### src/rtl/dbg_axi_master_if.sv
// AXI4-lite-style debug peripheral bus: 4-bit IDs, 32-bit address, 64-bit data.
// The initiator uses the master modport and the peripheral uses the slave modport.
interface dbg_axi_master_if;
    logic [3:0]  AWID;
    logic [31:0] AWADDR;
    logic        AWVALID;
    logic        AWREADY;
    logic [63:0] WDATA;
    logic [7:0]  WSTRB;
    logic        WVALID;
    logic        WREADY;
    logic [3:0]  BID;
    logic [1:0]  BRESP;
    logic        BVALID;
    logic        BREADY;
    logic [3:0]  ARID;
    logic [31:0] ARADDR;
    logic        ARVALID;
    logic        ARREADY;
    logic [3:0]  RID;
    logic [63:0] RDATA;
    logic [1:0]  RRESP;
    logic        RVALID;
    logic        RREADY;

    modport master (
        output AWID, AWADDR, AWVALID, WDATA, WSTRB, WVALID, BREADY,
               ARID, ARADDR, ARVALID, RREADY,
        input  AWREADY, WREADY, BID, BRESP, BVALID, ARREADY,
               RID, RDATA, RRESP, RVALID
    );

    modport slave (
        input  AWID, AWADDR, AWVALID, WDATA, WSTRB, WVALID, BREADY,
               ARID, ARADDR, ARVALID, RREADY,
        output AWREADY, WREADY, BID, BRESP, BVALID, ARREADY,
               RID, RDATA, RRESP, RVALID
    );
endinterface

### src/rtl/dbg_axi_master.sv
// Single-outstanding debug-port initiator: one command in, one AXI transaction, one response out.
// Optional sticky phase timeout enabled by defining DBG_AXI_MASTER_TIMEOUT_EN.
module dbg_axi_master #(
    parameter int unsigned TIMEOUT = 1024,
    parameter logic [3:0]  ID_INIT = 4'h0
) (
    input  logic        CLK,
    input  logic        RST,
    input  logic        cmd_valid,
    output logic        cmd_ready,
    input  logic        cmd_wr,
    input  logic [31:0] cmd_addr,
    input  logic [63:0] cmd_wdata,
    input  logic [7:0]  cmd_wstrb,
    output logic        rsp_valid,
    input  logic        rsp_ready,
    output logic        rsp_wr,
    output logic [63:0] rsp_rdata,
    output logic [1:0]  rsp_resp,
    output logic        id_err,
    output logic        timeout,
    dbg_axi_master_if.master axi
);

    typedef enum logic [2:0] {
        IDLE,
        WADDR,
        WRESP,
        RADDR,
        RDATA,
        RSP
    } state_t;

    state_t      state;
    logic [3:0]  id;
    logic [31:0] addr;
    logic [63:0] wdata;
    logic [7:0]  wstrb;
    logic        wr;
    logic        aw_valid;
    logic        w_valid;
    logic        b_ready;
    logic        ar_valid;
    logic        r_ready;

    assign axi.AWID    = id;
    assign axi.AWADDR  = addr;
    assign axi.AWVALID = aw_valid;
    assign axi.WDATA   = wdata;
    assign axi.WSTRB   = wstrb;
    assign axi.WVALID  = w_valid;
    assign axi.BREADY  = b_ready;
    assign axi.ARID    = id;
    assign axi.ARADDR  = addr;
    assign axi.ARVALID = ar_valid;
    assign axi.RREADY  = r_ready;

    always_ff @(posedge CLK or posedge RST) begin
        if (RST) begin
            state     <= IDLE;
            cmd_ready <= 1'b0;
            rsp_valid <= 1'b0;
            rsp_wr    <= 1'b0;
            rsp_rdata <= '0;
            rsp_resp  <= '0;
            id_err    <= 1'b0;
            id        <= ID_INIT;
            addr      <= '0;
            wdata     <= '0;
            wstrb     <= '0;
            wr        <= 1'b0;
            aw_valid  <= 1'b0;
            w_valid   <= 1'b0;
            b_ready   <= 1'b0;
            ar_valid  <= 1'b0;
            r_ready   <= 1'b0;
        end else begin
            unique case (state)
                IDLE: begin
                    cmd_ready <= 1'b1;
                    if (cmd_valid && cmd_ready) begin
                        cmd_ready <= 1'b0;
                        addr      <= cmd_addr;
                        wdata     <= cmd_wdata;
                        wstrb     <= cmd_wstrb;
                        wr        <= cmd_wr;
                        if (cmd_wr) begin
                            aw_valid <= 1'b1;
                            w_valid  <= 1'b1;
                            state    <= WADDR;
                        end else begin
                            ar_valid <= 1'b1;
                            state    <= RADDR;
                        end
                    end
                end
                WADDR: begin
                    // AW and W complete independently; leave once both are done.
                    if (axi.AWREADY) aw_valid <= 1'b0;
                    if (axi.WREADY)  w_valid  <= 1'b0;
                    if ((!aw_valid || axi.AWREADY) && (!w_valid || axi.WREADY)) begin
                        b_ready <= 1'b1;
                        state   <= WRESP;
                    end
                end
                WRESP: begin
                    if (axi.BVALID) begin
                        b_ready   <= 1'b0;
                        rsp_valid <= 1'b1;
                        rsp_wr    <= wr;
                        rsp_rdata <= '0;
                        rsp_resp  <= axi.BRESP;
                        if (axi.BID != id) id_err <= 1'b1;
                        state     <= RSP;
                    end
                end
                RADDR: begin
                    if (axi.ARREADY) begin
                        ar_valid <= 1'b0;
                        r_ready  <= 1'b1;
                        state    <= RDATA;
                    end
                end
                RDATA: begin
                    if (axi.RVALID) begin
                        r_ready   <= 1'b0;
                        rsp_valid <= 1'b1;
                        rsp_wr    <= wr;
                        rsp_rdata <= axi.RDATA;
                        rsp_resp  <= axi.RRESP;
                        if (axi.RID != id) id_err <= 1'b1;
                        state     <= RSP;
                    end
                end
                RSP: begin
                    if (rsp_ready) begin
                        rsp_valid <= 1'b0;
                        id        <= id + 4'd1;
                        state     <= IDLE;
                    end
                end
                default: state <= IDLE;
            endcase
        end
    end

`ifdef DBG_AXI_MASTER_TIMEOUT_EN
    state_t      last_state;
    logic [31:0] tcnt;
    logic [31:0] tcnt_nxt;
    logic        waiting;

    assign waiting = (state == WADDR) || (state == WRESP) ||
                     (state == RADDR) || (state == RDATA);

    // Counter tracks the state one cycle behind, so the first cycle in a new
    // phase loads 1 rather than clearing; the count equals cycles spent there.
    always_comb begin
        tcnt_nxt = '0;
        if (waiting) begin
            if (state != last_state)  tcnt_nxt = 32'd1;
            else if (tcnt < TIMEOUT)  tcnt_nxt = tcnt + 32'd1;
            else                      tcnt_nxt = tcnt;
        end
    end

    always_ff @(posedge CLK or posedge RST) begin
        if (RST) begin
            last_state <= IDLE;
            tcnt       <= '0;
            timeout    <= 1'b0;
        end else begin
            last_state <= state;
            tcnt       <= tcnt_nxt;
            if (waiting && (tcnt_nxt >= TIMEOUT)) timeout <= 1'b1;
        end
    end
`else
    assign timeout = 1'b0;
`endif

endmodule

### src/flat_wrapper.sv
// flat-port wrapper written by rule: the top's interface ports become plain ports
module dbg_axi_master_flat 
#(
    parameter int unsigned TIMEOUT = 1024,
    parameter logic [3:0]  ID_INIT = 4'h0
)
  (CLK, RST, cmd_valid, cmd_ready, cmd_wr, cmd_addr, cmd_wdata, cmd_wstrb, rsp_valid, rsp_ready, rsp_wr, rsp_rdata, rsp_resp, id_err, timeout, axi_AWID, axi_AWADDR, axi_AWVALID, axi_WDATA, axi_WSTRB, axi_WVALID, axi_BREADY, axi_ARID, axi_ARADDR, axi_ARVALID, axi_RREADY, axi_AWREADY, axi_WREADY, axi_BID, axi_BRESP, axi_BVALID, axi_ARREADY, axi_RID, axi_RDATA, axi_RRESP, axi_RVALID);
  dbg_axi_master_if axi_i ();
  input  logic CLK;
  input  logic RST;
  input  logic cmd_valid;
  output logic cmd_ready;
  input  logic cmd_wr;
  input  logic [31:0] cmd_addr;
  input  logic [63:0] cmd_wdata;
  input  logic [7:0] cmd_wstrb;
  output logic rsp_valid;
  input  logic rsp_ready;
  output logic rsp_wr;
  output logic [63:0] rsp_rdata;
  output logic [1:0] rsp_resp;
  output logic id_err;
  output logic timeout;
  output wire logic [$bits(axi_i.AWID)-1:0] axi_AWID;
  output wire logic [$bits(axi_i.AWADDR)-1:0] axi_AWADDR;
  output wire logic [$bits(axi_i.AWVALID)-1:0] axi_AWVALID;
  output wire logic [$bits(axi_i.WDATA)-1:0] axi_WDATA;
  output wire logic [$bits(axi_i.WSTRB)-1:0] axi_WSTRB;
  output wire logic [$bits(axi_i.WVALID)-1:0] axi_WVALID;
  output wire logic [$bits(axi_i.BREADY)-1:0] axi_BREADY;
  output wire logic [$bits(axi_i.ARID)-1:0] axi_ARID;
  output wire logic [$bits(axi_i.ARADDR)-1:0] axi_ARADDR;
  output wire logic [$bits(axi_i.ARVALID)-1:0] axi_ARVALID;
  output wire logic [$bits(axi_i.RREADY)-1:0] axi_RREADY;
  input wire logic [$bits(axi_i.AWREADY)-1:0] axi_AWREADY;
  input wire logic [$bits(axi_i.WREADY)-1:0] axi_WREADY;
  input wire logic [$bits(axi_i.BID)-1:0] axi_BID;
  input wire logic [$bits(axi_i.BRESP)-1:0] axi_BRESP;
  input wire logic [$bits(axi_i.BVALID)-1:0] axi_BVALID;
  input wire logic [$bits(axi_i.ARREADY)-1:0] axi_ARREADY;
  input wire logic [$bits(axi_i.RID)-1:0] axi_RID;
  input wire logic [$bits(axi_i.RDATA)-1:0] axi_RDATA;
  input wire logic [$bits(axi_i.RRESP)-1:0] axi_RRESP;
  input wire logic [$bits(axi_i.RVALID)-1:0] axi_RVALID;
  assign axi_AWID = axi_i.AWID;
  assign axi_AWADDR = axi_i.AWADDR;
  assign axi_AWVALID = axi_i.AWVALID;
  assign axi_WDATA = axi_i.WDATA;
  assign axi_WSTRB = axi_i.WSTRB;
  assign axi_WVALID = axi_i.WVALID;
  assign axi_BREADY = axi_i.BREADY;
  assign axi_ARID = axi_i.ARID;
  assign axi_ARADDR = axi_i.ARADDR;
  assign axi_ARVALID = axi_i.ARVALID;
  assign axi_RREADY = axi_i.RREADY;
  assign axi_i.AWREADY = axi_AWREADY;
  assign axi_i.WREADY = axi_WREADY;
  assign axi_i.BID = axi_BID;
  assign axi_i.BRESP = axi_BRESP;
  assign axi_i.BVALID = axi_BVALID;
  assign axi_i.ARREADY = axi_ARREADY;
  assign axi_i.RID = axi_RID;
  assign axi_i.RDATA = axi_RDATA;
  assign axi_i.RRESP = axi_RRESP;
  assign axi_i.RVALID = axi_RVALID;
  dbg_axi_master #(.TIMEOUT(TIMEOUT), .ID_INIT(ID_INIT)) u_core (.CLK(CLK), .RST(RST), .cmd_valid(cmd_valid), .cmd_ready(cmd_ready), .cmd_wr(cmd_wr), .cmd_addr(cmd_addr), .cmd_wdata(cmd_wdata), .cmd_wstrb(cmd_wstrb), .rsp_valid(rsp_valid), .rsp_ready(rsp_ready), .rsp_wr(rsp_wr), .rsp_rdata(rsp_rdata), .rsp_resp(rsp_resp), .id_err(id_err), .timeout(timeout), .axi(axi_i));
endmodule
### config.mk
export PLATFORM = asap7
export DESIGN_NAME = dbg_axi_master_flat
export DESIGN_NICKNAME = d
export VERILOG_FILES = /design/src/rtl/dbg_axi_master_if.sv /design/src/rtl/dbg_axi_master.sv /design/src/flat_wrapper.sv
export SDC_FILE = /design/constraint.sdc
export NUM_CORES = 1
export LEC_CHECK = 0
export BUFFER_PORTS_ARGS = -buffer_cell BUFx3_ASAP7_75t_R
export CAP_MARGIN = 0
export CORE_ASPECT_RATIO = 1.1
export CORE_MARGIN = 2
export CORE_UTILIZATION = 51
export CORNER = WC
export CTS_BUF_LIST = BUFx2_ASAP7_75t_R
export CTS_CLUSTER_SIZE = 24
export DETAILED_ROUTE_END_ITERATION = 10
export GPL_TIMING_DRIVEN = 0
export PLACE_DENSITY = 0.87
export SLEW_MARGIN = 10
export SYNTH_ARGS = -nofsm -noshare
export SYNTH_HDL_FRONTEND = slang
export SYNTH_SLANG_ARGS = --single-unit
### constraint.sdc
# times in ps, capacitances in fF
create_clock -name CLK -period 1180 [get_ports CLK]
set_clock_uncertainty 20 [all_clocks]
set_input_delay 177 -clock CLK [delete_from_list [all_inputs] [get_ports CLK]]
set_output_delay 177 -clock CLK [all_outputs]
set_load 0.5 [all_outputs]
==> impl.org, run 1 <==
** Outcome
- Status :: finished clean

** Clocking
- Clock tree synthesis inserted a total of 17 buffers.
- TritonCTS built the clock tree.
- Clock insertion delay at the later pin of the skew report :: 136 ps
- The number of hold buffers added after CTS was 0.
- The clock passes through at most 2 buffers.
- Count of buffers added by post-CTS timing repair for setup :: 0
- H-tree levels :: 4
- CTS clk-pin slew, worst paths :: 71 ps
- Gates resized during post-CTS repair numbered 0.
- Number of clock sinks seen by CTS :: 187
- In this run the clock root is driven by a BUFx2_ASAP7_75t_R.

** Critical path
- Kind of critical path :: reg2out
- Worst reg2reg endpoint :: u_core.axi.ARADDR[19]$_DFFE_PP0P_
- The kind of cell with the highest combined delay along the critical path is flip-flops.
- Highest net fanout along the worst path :: 5
- Register-to-Register Setup Slack :: 714 ps
- The worst setup path is launched from a register.
- At the worst endpoint, the arrival time is 380 ps.
- For the worst setup path, the data required time is 983 ps.
- Crit Reg-Reg Startpoint :: u_core.state[0]$_DFFE_PP0P_
- Maximum single-stage delay on the critical path :: 137 ps
- Buffer and inverter count on the worst path :: 3
- The worst register-to-register path has a depth of 7.
- Slowest-stage cell, CP :: DFFASRHQNx1_ASAP7_75t_R
- Critical-path cell list :: INVx1, BUFx2, BUFx3
- STA classifies the critical path endpoint as an output port.

** STA
- The tightest hold path in the finished design has a slack of 27.32 ps.
- Maximum operating frequency :: 1734 MHz
- At the pin with the least slew margin, the transition time is 129.1 ps.
- Final Max Tran Viols :: 0
- The clock period could shrink to 576.6 ps.
- After layout, the worst path uses 48.86% of the clock period.
- The count of final hold-check violations was 0.
- Relative slew margins :: 59.65%
- Final setup violating endpoints :: 0
- Setup repair after global routing left no endpoint under its margin.

** Yosys
- Mapped Avg Cell Area :: 0.1473 sq um
- Counting every instance in the synthesized netlist gives 874.
- After synthesis, the share of flip-flops with an asynchronous set or reset is 100.0%.
- Flip-flop and latch count after synthesis :: 187
- Part of the Yosys area used for sequential elements :: 55.07%
- For this run, the number of Yosys warnings is 1.
- The mapped netlist covers 128.7 sq um.
- Synthesis instantiated 33 different standard cells from the library.
- In the synthesized netlist the dominant register cell turns out to be DFFASRHQNx1_ASAP7_75t_R.

** Floorplan
- The floorplan step defined a core boundary enclosing 248.1 sq um.
- For this design the top-level I/O count stands at 410.
- The die covers 395.6 sq um.
- Placement Rows :: 61
- DIE HEIGHT :: 20.66 microns
- The die is 19.15 microns wide.
- Starting density of the core :: 51.88%

** Worst hold path
- The path with the worst hold slack has its endpoint at u_core.axi.BREADY$_DFFE_PP0P_.
- Min-Delay Path Depth :: 2
- The startpoint identified for the worst hold timing path is axi_BVALID.
- Class of the most critical hold timing path :: in2reg

** Power and ir drop
- IR analysis of the VDD net gives a maximum drop of 2.046 mV.
- Sequential cells account for 36.9% of the total power.
- The design draws 760.4 uW.
- Net switching is 32.42% of the power.
- Gate power share :: 54.4%
- Switching power total :: 246.5 uW
- Power spread over the standard cell area amounts to 4222 nW/um^2.
- The clock network burns 8.7% of the power.
- Cell internal power was estimated by the tool at 512.0 uW.
- Static leakage :: 1.899 uW

** Finish
- Finished layout cell area :: 180.1 sq um
- From synthesis to final layout, the design area changed by 39.90%.
- Number of nets in the layout :: 1,682
- Proportion of layout cells with a drive suffix above 1 :: 48.20%
- 0 antenna diodes ended up in the layout.
- Counting the fill cells in the layout gives 1,209.

** Global route
- Entering global routing, the biggest net connects 38 pins.
- Wire length of the first global-routing pass :: 5440 microns
- Total global routing overflow :: 0
- GRT Total Usage :: 10.98%
- The number of global-route vias before repair was 9,552.

** Drt
- DRC violation count after routing :: 0
- After detailed routing, the average wire length per cell comes to 2.253 microns.
- Antenna-violating nets left :: 0
- The detailed router finished its first iteration with 215 violations.
- Routed length on M2 :: 1033 microns
- Detailed routing inserted a total of 10,160 vias.
- The first detailed-routing pass ran for 4 iterations.
- After detailed routing, the M4 layer carries 619 microns of wire.
- Routed wire length on M3 :: 1585 microns
- Final routed wirelength across all metal layers :: 3664 microns
- Via count normalized by instance count :: 6.248
- The detailed router used layers up to and including M5.

** Flow run
- Number of max-capacitance violations reported :: 0

** Placement
- After detailed placement, the total cell area comes to 177.8 sq um.
- Final weighted congestion in routability-driven placement :: 0.5921
- Number of port buffers :: 408
- Summed over all nets, the half-perimeter wirelength after detailed placement is 3085 microns.
cells in the mapped netlist, types with 3 or more instances:
| cell type | number | area, sq um |
|---|---|---|
| AND2x2_ASAP7_75t_R | 4 | 0.3499 |
| AND4x1_ASAP7_75t_R | 4 | 0.4082 |
| AO21x1_ASAP7_75t_R | 9 | 0.7873 |
| DFFASRHQNx1_ASAP7_75t_R | 187 | 70.89 |
| BUFx12f_ASAP7_75t_R | 13 | 3.412 |
| INVx1_ASAP7_75t_R | 191 | 8.354 |
| AO32x1_ASAP7_75t_R | 64 | 7.465 |
| BUFx2_ASAP7_75t_R | 98 | 7.144 |
| AOI22x1_ASAP7_75t_R | 3 | 0.4374 |
| XNOR2x2_ASAP7_75t_R | 3 | 0.4811 |
| OR4x1_ASAP7_75t_R | 7 | 0.7144 |
| BUFx3_ASAP7_75t_R | 35 | 3.062 |
| AOI21x1_ASAP7_75t_R | 4 | 0.4666 |
| OA21x2_ASAP7_75t_R | 108 | 11.02 |
| OR3x1_ASAP7_75t_R | 3 | 0.2624 |
| NAND2x1_ASAP7_75t_R | 109 | 9.535 |
| OAI21x1_ASAP7_75t_R | 4 | 0.4666 |
| XOR2x2_ASAP7_75t_R | 8 | 1.283 |
through the flow:
step / TNS (ps) / util (%) / setup WS, ps / instances
floorplan: 0 / - / 81.91 / 1060
global placement: -32387 / 70.97 / -181.5 / 1590
detailed placement: 0 / 71.64 / 685.3 / 1595
CTS: 0 / 72.58 / 600.1 / 1626
global route: 0 / 72.58 / 575.3 / 1626
finish: 0 / 72.58 / 603.4 / 1626
power groups by stage:
| stage | clock network, uW | logic (uW) | registers (uW) |
|---|---|---|---|
| 5_1_grt | 71.3 | 435 | 284 |
| 3_5_place_dp | 0 | 415 | 285 |
| 6_report | 66.3 | 414 | 280 |
| 2_1_floorplan | 0 | 256 | 282 |
| 3_3_place_gp | 0 | 408 | 286 |
| 4_1_cts | 67.1 | 417 | 280 |
final cells by class:
| type | instances | area (sq um) | share of cell area, % |
|---|---|---|---|
| flip-flops and latches | 187 | 70.89 | 39.36 |
| repair buffers | 413 | 37.30 | 20.71 |
| multi-input cells | 344 | 35.25 | 19.58 |
| plain buffers | 149 | 14.03 | 7.788 |
| inverters | 192 | 8.515 | 4.728 |
| tie cells | 188 | 8.223 | 4.566 |
| well taps | 122 | 3.558 | 1.975 |
| clock buffers | 19 | 1.385 | 0.7691 |
| clock inverters | 12 | 0.9477 | 0.5262 |
placed cells by master (no fill, tap or decap), drive strengths merged:
master,synthesis,routed
AO32,64,64
OR2,1,1
AOI211,1,1
BUF,149,581
AND5,1,1
OR4,7,7
OAI22,1,1
AND3,4,4
OR3,3,3
XNOR2,3,3
AND2,4,4
NOR2,2,2
AOI21,4,4
OA211,2,2
XOR2,8,8
TIELO,1,1
TIEHI,1,187
AO21,9,9
NAND2,110,110
INV,192,204
DFFASRHQN,187,187
AOI22,3,3
OAI21,4,4
OA21,108,108
AND4,5,5
how the worst max path moves through the flow:
stage | from | to | slack, ps | depth (start not counted)
2_1_floorplan | RST | u_core.axi.ARADDR[0]$_DFFE_PP0P_ | 82 | 1
3_3_place_gp | RST | u_core.axi.ARADDR[29]$_DFFE_PP0P_ | -182 | 2
3_5_place_dp | cmd_valid | u_core.axi.ARADDR[22]$_DFFE_PP0P_ | 685 | 8
4_1_cts | u_core.axi.ARID[1]$_DFFE_PP0P_ | axi_AWID[1] | 600 | 3
5_1_grt | u_core.axi.ARID[1]$_DFFE_PP0P_ | axi_AWID[1] | 575 | 3
6_report | u_core.axi.ARID[1]$_DFFE_PP0P_ | axi_AWID[1] | 603 | 3
registers in the layout, summed over array words and instances, names as in the netlist:
name,flops
u_core.state,3
u_core.rsp_rdata,64
u_core.axi.WDATA,64
u_core.axi.WSTRB,8
u_core.axi.ARADDR,32
u_core.axi.RREADY,1
u_core.id_err,1
u_core.axi.ARID,4
u_core.wr,1
u_core.axi.BREADY,1
u_core.rsp_valid,1
u_core.axi.ARVALID,1
u_core.axi.WVALID,1
u_core.axi.AWVALID,1
u_core.rsp_resp,2
u_core.rsp_wr,1
u_core.cmd_ready,1
metal layers:
metal / vias up / global-route usage [%]
M2: 5213 / 20.03
M6: 0 / 0
M4: 292 / 7.613
M3: 953 / 19.90
M1: 3702 / -
M5: 0 / 7.499
M7: - / 0
worst reg2reg max path, stage by stage (launching register included):
cell	delay [ps]
DFFASRHQNx1_ASAP7_75t_R	116
INVx1_ASAP7_75t_R	54
OR4x1_ASAP7_75t_R	67
BUFx3_ASAP7_75t_R	38
BUFx12f_ASAP7_75t_R	35
BUFx12f_ASAP7_75t_R	50
NAND2x1_ASAP7_75t_R	20
OA21x2_ASAP7_75t_R	36
logic make-up after synthesis:
family | share of synthesized area (%)
AO/OA/AOI/OAI | 16.47
XOR/XNOR | 1.370
buffers and inverters | 17.48
flip-flops | 55.07
other | 0.06796
AND/OR/NAND/NOR | 9.548
Note: power is estimated with default switching activity, not from simulation.
==> run 2, diff against run 1 <==
==> constraint.sdc (replaced) <==
# times in ps, capacitances in fF
create_clock -name CLK -period 542 [get_ports CLK]
set_clock_uncertainty 20 [all_clocks]
set_input_delay 81.3 -clock CLK [delete_from_list [all_inputs] [get_ports CLK]]
set_output_delay 81.3 -clock CLK [all_outputs]
set_load 0.5 [all_outputs]
==> run 2 against run 1 <==
Against the previous run: final area rose by 23%; sequential power grew 120%; combinational power rose to 2.8 times the previous value; flip-flop and latch count unchanged; worst setup slack worse by 570 ps; first-iteration DRC count rose by 67%; largest power group unchanged; critical endpoint is now axi_AWID[3]; hold slack got worse by 15 ps.
==> impl.org, run 2 (same netlist as run 1, synthesis figures left out) <==
** Outcome
- Status :: finished clean (unchanged)

** Floorplan
- The core region area came to 248.1 sq um (unchanged).
- DIE HEIGHT :: 20.66 microns (unchanged)
- Total I/O pin count :: 410 (unchanged)
- Area enclosed by the die boundary :: 395.6 sq um (unchanged)
- Placement Rows :: 61 (unchanged)
- The die boundary width was 19.15 microns (unchanged).
- Starting density of the core :: 51.88% (unchanged)

** STA
- Dividing the final minimum period by the clock period gives 93.72%.
- Final Max Tran Viols :: 0 (unchanged)
- The worst relative slew slack is 53.04% (was 59.65%).
- The worst-case hold slack was 12.48 ps (was 27.32 ps).
- Maximum operating frequency :: 1969 MHz
- The worst path needs 508.0 ps of the cycle, external delays included.
- The transition time at the pin with the least slew margin came to 150.3 ps (was 129.1 ps).
- The count of final hold-check violations was 0 (unchanged).
- Setup repair after global routing missed its margin: false (unchanged).
- The final number of setup-violating endpoints was 0 (unchanged).

** Clocking
- CTS clk-pin slew, worst paths :: 104 ps (was 71 ps)
- The root buffer cell is BUFx2_ASAP7_75t_R (unchanged).
- Total clock buffers created by CTS :: 17 (unchanged)
- Maximum clock path buffer count :: 2 (unchanged)
- TritonCTS clock tree :: built (unchanged)
- The maximum level of the CTS H-tree was 4 (unchanged).
- Number of clock sinks seen by CTS :: 187 (unchanged)
- Clock insertion delay at the later pin of the skew report :: 154 ps (was 136 ps)

** Critical path
- The sum of buffers and inverters on the critical path came to 3 (unchanged).
- Type of destination of the critical path :: output port (unchanged)
- The startpoint type of the worst setup path is a register (unchanged).
- The cell family with the largest share of critical-path delay was flip-flops (unchanged).
- Required arrival time at the worst endpoint :: 441 ps (was 983 ps)
- The worst-path cell with the longest stage delay is DFFASRHQNx1_ASAP7_75t_R (unchanged).
- The longest individual stage delay on the worst path came to 138 ps (was 137 ps).
- Kind of critical path :: reg2out (unchanged)
- Critical-path cell list :: INVx1, BUFx2, BUFx3 (unchanged)
- The highest fanout seen on the critical path came to 3 (was 5).
- Arrival @ worst endpoint :: 407 ps (was 380 ps)

** Drt
- Average wire per standard cell :: 2.665 microns (was 2.253 microns)
- The via count is 14,515 (was 10,160).
- The sum of routed wire segments on M2 is 1424 microns (was 1033 microns).
- Number of iterations in the first detailed-routing pass :: 4 (unchanged)
- Violation count after the first detailed-routing iteration :: 358 (was 215)
- DRC violation count after routing :: 0 (unchanged)
- Antenna-violating nets left :: 0 (unchanged)
- The M4 wire length was 934 microns (was 619 microns).
- The per-cell via count in the routed design is 6.631 (was 6.248).
- Routed wire length on M3 :: 2997 microns (was 1585 microns)
- Final routed wirelength across all metal layers :: 5833 microns (was 3664 microns)

** Finish
- Commonest cells after routing, fill and taps aside :: 678 x BUFx2_ASAP7_75t_R, 443 x BUFx3_ASAP7_75t_R, 190 x INVx1_ASAP7_75t_R (was 443 x BUFx3_ASAP7_75t_R, 190 x INVx1_ASAP7_75t_R, 187 x DFFASRHQNx1_ASAP7_75t_R, 187 x TIEHIx1_ASAP7_75t_R, 117 x BUFx2_ASAP7_75t_R)
- The most common cell after layout, fill and taps aside is BUFx2_ASAP7_75t_R (was BUFx3_ASAP7_75t_R).
- Proportion of layout cells with a drive suffix above 1 :: 62.31% (was 48.20%)
- Fin util :: 89.48% (was 72.58%)
- The synthesis-to-layout area growth was 72.48% (was 39.90%).
- Number of nets in the layout :: 2,244 (was 1,682)
- The antenna diode instance count is 0 (unchanged).
- The number of fill cells came to 696 (was 1,209).

** Power and ir drop
- The power per standard cell area is 8857 nW/um^2 (was 4222 nW/um^2).
- Total power :: 1966 uW (was 760.4 uW)
- Worst VDD drop :: 5.326 mV (was 2.046 mV)
- Static leakage :: 2.461 uW (was 1.899 uW)

** Global route
- The maximum number of pins on one net before global-route repair is 52 (was 38).
- The wire length of the first global-routing pass is 6829 microns (was 5440 microns).
- The global-route total usage across every layer was 13.74% (was 10.98%).
- Total global routing overflow :: 0 (unchanged)
- Number of global-route vias before repair :: 11,957 (was 9,552)

** Flow run
- The max-cap check violation count is 0 (unchanged).

** Placement
- The placer congestion estimate is 0.5942 (was 0.5921).
- Number of port buffers :: 408 (unchanged)
- Post-DP HPWL :: 3127 microns (was 3085 microns)

** Worst hold path
- Class of the most critical hold timing path :: in2reg (unchanged)
[run 2: area by class of cell]
class / instances / area, sq um / share of cell area [%]
repair buffers: 975 / 78.08 / 35.17
flip-flops and latches: 187 / 70.89 / 31.93
multi-input cells: 344 / 35.25 / 15.88
plain buffers: 149 / 14.03 / 6.317
inverters: 192 / 8.544 / 3.848
tie cells: 188 / 8.223 / 3.704
well taps: 122 / 3.558 / 1.602
clock inverters: 15 / 2.216 / 0.9982
clock buffers: 17 / 1.239 / 0.5582
[run 2: metrics by stage]
stage	setup TNS, ps	worst slack (ps)	cells	instance area, sq um
detailed placement	0	100.1	1593	177.4
finish	0	34.05	2189	222.0
global route	0	15.54	2189	222.0
CTS	0	45.91	1952	204.7
global placement	-26962	-155.0	1590	176.1
floorplan	0	4.220	1060	136.9
[run 2: where the power goes]
group | leakage [uW] | switching (uW) | internal [uW]
logic | 1.94 | 462 | 700
registers | 0.474 | 103 | 525
clock network | 0.0436 | 131 | 43.0
total | 2.46 | 696 | 1270
[run 2: worst paths after layout]
kind                                           startpoint                               end  slack, ps  cells past startpoint
min reg2reg                         u_core.wr$_DFFE_PP0P_             u_core.wr$_DFFE_PP0P_         75                      1
max reg2reg                   u_core.state[0]$_DFFE_PP0P_  u_core.axi.WDATA[15]$_DFFE_PP0P_         41                      8
max                        u_core.axi.ARID[3]$_DFFE_PP0P_                       axi_AWID[3]         34                      3
min in group asynchronous                             RST  u_core.axi.WDATA[42]$_DFFE_PP0P_         21                      6
min                                         cmd_wdata[13]  u_core.axi.WDATA[13]$_DFFE_PP0P_         12                      5
max in group asynchronous                             RST  u_core.rsp_rdata[33]$_DFFE_PP0P_        337                      7
[run 2: layer usage]
layer  global-route usage (%)  vias up
M4                      7.830      399
M6                          0        2
M7                          0        -
M5                      6.281        8
M3                      29.13     1840
M1                          -     4827
M2                      24.26     7439
[run 2: what timing repair did]
| item | CTS | global route |
|---|---|---|
| setup endpoints to repair | 0 | 0 |
| hold buffers | 327 | 237 |
| hold endpoints to repair | 227 | 116 |
| setup buffers | 0 | 0 |
[run 2: tightest hold or removal path, cell delays in order]
cell,delay [ps]
BUFx2_ASAP7_75t_R,24
BUFx3_ASAP7_75t_R,25
BUFx2_ASAP7_75t_R,27
OA21x2_ASAP7_75t_R,35
BUFx2_ASAP7_75t_R,27
